### config.mk
export PLATFORM = ihp-sg13g2
export DESIGN_NAME = shift_stage
export DESIGN_NICKNAME = d
export VERILOG_FILES = /design/src/rtl/shift_stage.sv
export SDC_FILE = /design/constraint.sdc
export NUM_CORES = 1
export LEC_CHECK = 0
export ABC_AREA = 0
export BUFFER_PORTS_ARGS = -buffer_cell sg13g2_buf_4
export CORE_MARGIN = 22
export CORE_UTILIZATION = 46
export CTS_BUF_LIST = sg13g2_buf_4 sg13g2_buf_8
export DETAILED_ROUTE_END_ITERATION = 16
export GPL_ROUTABILITY_DRIVEN = 1
export GPL_TIMING_DRIVEN = 0
export PLACE_DENSITY_LB_ADDON = 0.3
export SYNTH_ARGS = -nofsm -noshare
export SYNTH_HDL_FRONTEND = slang
export SYNTH_SLANG_ARGS = --single-unit
### constraint.sdc
create_clock -name clk -period 0.9 [get_ports clk]
set_clock_uncertainty 0.15 [all_clocks]
set_input_delay 0.045 -clock clk [delete_from_list [all_inputs] [get_ports clk]]
set_output_delay 0.045 -clock clk [all_outputs]
set_load 0.02 [all_outputs]
### src/rtl/shift_stage.sv
// Two-stage shift/rotate unit around an external 16-bit right rotator.
// Optional zero flag output enabled by defining SHIFT_STAGE_ZFLAG_EN.
module shift_stage (
  input  logic        clk,
  input  logic        rst_n,
  input  logic        in_valid,
  output logic        in_ready,
  input  logic [15:0] in_data,
  input  logic [3:0]  in_cnt,
  input  logic [1:0]  in_op,
  input  logic [2:0]  in_tag,
  output logic [15:0] rot_in,
  output logic [3:0]  rot_cnt,
  input  logic [15:0] rot_out,
  output logic        out_valid,
  input  logic        out_ready,
  output logic [15:0] out_data,
  output logic [2:0]  out_tag
`ifdef SHIFT_STAGE_ZFLAG_EN
  ,
  output logic        out_zero
`endif
);

  localparam int unsigned DW = 16;
  localparam int unsigned CW = 4;
  localparam int unsigned TW = 3;

  typedef enum logic [1:0] {
    OP_ROL = 2'b00,
    OP_SLL = 2'b01,
    OP_ROR = 2'b10,
    OP_SRL = 2'b11
  } op_e;

  logic          a_valid;
  logic [DW-1:0] a_data;
  logic [CW-1:0] a_cnt;
  op_e           a_op;
  logic [TW-1:0] a_tag;

  logic          b_valid;
  logic [DW-1:0] b_data;
  logic [TW-1:0] b_tag;

  logic          adv_a;
  logic          adv_b;
  logic [DW-1:0] result;
  logic [DW-1:0] mask_l;
  logic [DW-1:0] mask_r;

  // Handshake: a stage may advance when the stage downstream is empty or moving.
  always_comb begin
    adv_b    = !b_valid || out_ready;
    adv_a    = !a_valid || adv_b;
    in_ready = adv_a;
  end

  // Left operations are right rotations by the complementary amount.
  always_comb begin
    rot_in = a_data;
    if (a_op == OP_ROR || a_op == OP_SRL) begin
      rot_cnt = a_cnt;
    end else begin
      rot_cnt = CW'(5'd16 - {1'b0, a_cnt});
    end
  end

  // Shifts are rotations with the wrapped-around bits cleared.
  always_comb begin
    mask_l = {DW{1'b1}} << a_cnt;
    mask_r = {DW{1'b1}} >> a_cnt;
    result = rot_out;
    case (a_op)
      OP_SLL:  result = rot_out & mask_l;
      OP_SRL:  result = rot_out & mask_r;
      default: result = rot_out;
    endcase
  end

  always_ff @(posedge clk or negedge rst_n) begin
    if (!rst_n) begin
      a_valid <= 1'b0;
      a_data  <= '0;
      a_cnt   <= '0;
      a_op    <= OP_ROL;
      a_tag   <= '0;
    end else if (adv_a) begin
      a_valid <= in_valid;
      if (in_valid) begin
        a_data <= in_data;
        a_cnt  <= in_cnt;
        a_op   <= op_e'(in_op);
        a_tag  <= in_tag;
      end
    end
  end

  always_ff @(posedge clk or negedge rst_n) begin
    if (!rst_n) begin
      b_valid <= 1'b0;
      b_data  <= '0;
      b_tag   <= '0;
    end else if (adv_b) begin
      b_valid <= a_valid;
      if (a_valid) begin
        b_data <= result;
        b_tag  <= a_tag;
      end
    end
  end

`ifdef SHIFT_STAGE_ZFLAG_EN
  logic b_zero;

  always_ff @(posedge clk or negedge rst_n) begin
    if (!rst_n) begin
      b_zero <= 1'b0;
    end else if (adv_b && a_valid) begin
      b_zero <= (result == '0);
    end
  end

  assign out_zero = b_zero;
`endif

  assign out_valid = b_valid;
  assign out_data  = b_data;
  assign out_tag   = b_tag;

endmodule
### Word level (Yosys, flattened, before mapping)

Index checks and enable logic that the tools add are counted.

| cells by class | value |
|---|---|
| muxes and demuxes | 2 |
| reductions and logical operators | 7 |
| add/sub/neg operators | 1 |
| shift-type cells | 2 |
| equality and inequality tests | 3 |
| bitwise operators | 2 |

Operator list:

| kind | number |
|---|---|
| AND 16 bit | 2 |
| case mux 16 bit (2 select lines) | 1 |
| left shift 16 x 4 -> 16 bit, first input constant | 1 |
| >> shifter 16 x 4 -> 16 bit, first input constant | 1 |
| equality test 2 bit, second input constant | 2 |
| 2-to-1 mux 4 bit | 1 |
| AND reduction 2 bit | 2 |
| subtractor 1 x 4 -> 4 bit, first input constant | 1 |
| logical OR 1 bit | 3 |
| equality test 2 x 1 -> 1 bit, second input constant | 1 |
| zero test 1 bit | 2 |

| storage, ports and cells | value |
|---|---|
| bits in registers | 46 |
| output and inout port bits | 41 |
| logic and storage cells | 25 |
| input bits | 45 |

### Logic depth before layout (Yosys ltp)

| depth | value |
|---|---|
| depth after elaboration | 4 |
| depth in mapped cells | 6 |
| mapped depth without buffers | 4 |

### Worst setup path after synthesis

No wires, ideal clock.

| timing path | value |
|---|---|
| kind | register to register |
| from | register b_valid, in the netlist out_valid |
| to | register a_cnt[2] |
| slack | -0.322 ns |
| clock period less this slack | 1.222 ns |
| cell stages (with the launch flop) | 5 |
| library setup time | 0.122 ns |
| buffers on the path | 1 |
| required time | 0.628 ns |
| data arrival time | 0.949 ns |
| cells stage by stage | dfrbpq_1 nand3b_1 nand2_2 buf_8 mux2_1 |

| between the ends | value |
|---|---|
| longest elaborated chain between the ends | 4 |

RTL lines:

| element | line | source |
|---|---|---|
| from (decl) | 42 | `logic b_valid;` |
| from (signal assigned) | 105 | `b_valid <= a_valid;` |
| zero test 1 bit | 54 | `adv_b = !b_valid \|\| out_ready;` |
| logical OR 1 bit | 54 |  |
| logical OR 1 bit | 55 | `adv_a = !a_valid \|\| adv_b;` |
| net in_ready | 7 | `output logic in_ready,` |
| AND reduction 2 bit (no source line) | n/a |  |
| to (signal assigned) | 92 | `a_cnt <= in_cnt;` |
| to (decl) | 38 | `logic [CW-1:0] a_cnt;` |

The timed path passes the listed nets, and every way through them passes these cells.
A chain may end at the register's enable or synchronous reset.

### Final worst setup path

| timing path | value |
|---|---|
| from | register a_valid |
| to | register a_data[10], in the netlist rot_in[10] |

| between the ends | value |
|---|---|
| longest elaborated chain between the ends | 3 |

RTL lines:

| element | line | source |
|---|---|---|
| from (decl) | 36 | `logic a_valid;` |
| from (signal assigned) | 89 | `a_valid <= in_valid;` |
| zero test 1 bit | 55 |  |
| logical OR 1 bit | 55 |  |
| AND reduction 2 bit (no source line) | n/a |  |
| to (signal assigned) | 91 | `a_data <= in_data;` |
| to (decl) | 37 | `logic [DW-1:0] a_data;` |

No other way between the ends.

==> run summary <==
Initial Utilization: 48.0%
First-pass GRT wire length: 17,600 microns
Max Slew Vio Count: 0
CP peak stage delay: 0.22 ns
Total gr overflow: 0
Sequential cell area: 2260 sq um
Synth warn: 1
Crit path required time: 0.86 ns
Post-Syn Area per Cell: 20.8 sq um
Critical Path AT: 1.11 ns
Via count: 2,297
Reg2reg setup slack: -0.25 ns
Filler cell count: 190
PortBufs: 85
Multi-input logic area: 1390 sq um
Routing usage on Metal2: 25.7%
Setup CP Type: reg -> reg
Least-Margin Pin Slew: 0.248 ns
Die X: 135 microns
Total Power: 6.16 mW
Worst setup margin: -0.247 ns
Crit end category: flip-flop
ANT cells: 0
Dominant cell type by area after synthesis: dfrbpq_1
Netlist Area Pre-Place: 3770 sq um
Placer Congestion: 0.549
Mapped Cells: 181
IO Pins: 86
# DRC: 0
Most common cell in the netlist: dfrbpq_1
Synth Register Bits: 46
HP Class: in -> reg
Flop pwr share: 53.9%
CTS H-tree depth: 3
Fraction of layout cells with a size suffix above 1: 43.0%
Initial antenna violation count: 0
Final Hold Viols: 0
Switching part of the total: 24.1%
Max-slew headroom: 90.1%
Worst skew pair latency: 0.23 ns
Root Buffer: buf_4
DR iter-0 viols: 185
Path depth of the worst reg2reg path: 5
Clock slew at reported path FFs: 0.05 ns
Top cells by area, synth: dfrbpq_1, mux2_1, o21ai_1
CP Launch Type: flip-flop
Final net count: 421
Worst R2R End: rot_in[10]
Max-fanout violation count: 0
Seq/Total Area, Yosys: 59.8%
Die Ht: 135 microns
TritonRoute pass-1 iters: 4
Net switching power: 1.48 mW
Slowest CP cell: dfrbpq_2
Max FO, Critical Path: 8
Comb power frac: 31.5%
WL final: 12,900 microns
Static Leak: 155 nW
Failing checks: negative setup slack
Area share of the largest cell type after synthesis: 59.8%
Synth cell types: 23
Outcome: finished, violations left
Tap Count: 0
Period utilization: 127%
DP Wirelength: 7240 microns
Setup crit end: rot_in[10]
GR Util All Layers: 9.23%
CTS Sinks: 46
Pwr dens: 884 nW/um^2
Fmax: 872 MHz
Max_cap viols: 0
Final setup vio count: 49
Die ar.: 18,100 sq um
Period minus WS final: 1.15 ns
R2r startpoint: a_valid
Clock tree from TritonCTS: built
Top cells by count, synth: dfrbpq_1, o21ai_1, mux2_1
Area growth, synth to finish: 84.9%
Largest net degree at the start of global routing: 9
Max VDD drop: 7.30 mV
Post-route ant nets: 0
RSZ-0062 raised after global routing: true
Vias in the first global route: 2,293
WL per Instance: 33.9 microns
GRT Metal4 Usage: 0.0264%
Clock power frac: 14.6%
Site Rows: 23
Main synth FF type: dfrbpq_1
Core area: 7850 sq um
Place WS: -0.458 ns
Post-DR vias/cell: 6.03
CP startpoint: a_valid
Cell Chain, Critical Path: nand3b_1, nand2_2, buf_8, buf_16, mux2_1
Metal3 Resource Use GR: 12.8%
Clock buffer count from CTS: 9
GRT busiest layer: Metal2
Post-Syn Nets: 226
CTS Buffer Depth: 2
P_int: 4.67 mW
## cell type report
class                   count  share of cell area [%]
clock buffers               9                    1.87
inverters                   8                   0.703
plain buffers               9                    2.84
repair buffers            186                    41.6
flip-flops and latches     46                    32.5
multi-input cells         116                    20.0
clock inverters             7                   0.547
## state kept, by name, indices dropped and copies added (netlist names)
name       cells
out_tag        3
a_tag          3
rot_in        16
out_valid      1
a_valid        1
a_op           2
a_cnt          4
out_data      16
## metal layers
layer,vias up,wire length [microns]
Metal3,127,5120
Metal5,-,0
Metal1,1062,-
Metal2,1106,6790
Metal4,2,1020
## worst min-delay path by stage
stage	start	to	slack [ns]	cells after the start
CTS	out_ready	a_valid	0.005	4
finish	out_ready	a_valid	0.05	4
detailed placement	rot_out[3]	out_data[3]	0.07	3
global route	out_ready	a_valid	0.04	4
global placement	rot_out[3]	out_data[3]	0.06	3
floorplan	rst_n	a_cnt[0]	-0.008	0
## metrics by stage
| stage | area [sq um] | util [%] | hold WS [ns] | instances | setup TNS (ns) |
|---|---|---|---|---|---|
| 2_1_floorplan | 3820 | - | -0.00825 | 181 | -6.67 |
| 3_3_place_gp | 5050 | 64.4 | 0.0632 | 266 | -5.45 |
| 3_5_place_dp | 5190 | 66.1 | 0.0679 | 284 | -14.01 |
| 4_1_cts | 6770 | 86.4 | 0.00451 | 376 | -5.87 |
| 5_1_grt | 6970 | 88.8 | 0.0444 | 381 | -11.25 |
| 6_report | 6970 | 88.8 | 0.0523 | 381 | -9.27 |
## logic make-up (layout without fill, tap and decap cells)
family          count (synthesis)  after routing  share of synthesized area (%)
buf+inv                        19            219                           4.96
mux                            28             28                           13.7
simple gates                   48             48                           11.0
flops                          46             46                           59.8
xor+xnor                        3              3                           1.16
compound gates                 37             37                           9.34
## power groups by stage
stage | clock network, mW | logic, mW | registers (mW)
after floorplan | 0 | 0.510 | 3.45
after global placement | 0 | 1.29 | 3.31
after detailed placement | 0 | 1.35 | 3.32
after CTS | 0.890 | 1.75 | 3.30
after global routing | 0.979 | 2.04 | 3.34
final | 0.901 | 1.94 | 3.32
## worst max-delay path: cells and delay by family, from the launching register on
kind | cells | cell delay (ns)
muxes | 1 | 0.16
and+or+nand+nor | 2 | 0.30
DFF | 1 | 0.22
buffers and inverters | 2 | 0.20
## timing repair
item                                   4_1_cts  5_1_grt
endpoints found under the hold margin       45        0
setup endpoints to repair                   48       49
setup buffers                               50       10
hold buffers                                44        0
pin swaps                                   21       16
resized for setup                           69       28
## placed cells by master (no fill, tap or decap)
master	Yosys	routed
inv_1	8	14
and2_1	6	5
buf_2	4	13
a221oi_1	3	3
xnor2_1	1	1
a21oi_1	4	2
xor2_1	2	2
nand4_1	6	6
o21ai_1	30	30
mux2_2	5	5
inv_4	0	1
nor2_2	0	1
or2_1	3	3
and2_2	0	1
buf_16	0	8
nand3b_1	1	1
dfrbpq_2	0	6
nor3_2	0	2
buf_1	3	25
buf_4	1	93
mux2_1	23	23
nor2b_2	0	2
nor2_1	6	5
nand2_2	2	9
dfrbpq_1	46	40
nand2b_1	4	4
dlygate4sd3_1	0	44
a21oi_2	0	2
nand2_1	15	8
buf_8	3	21
nor2b_1	3	1
(Power assumes the default switching activity.)
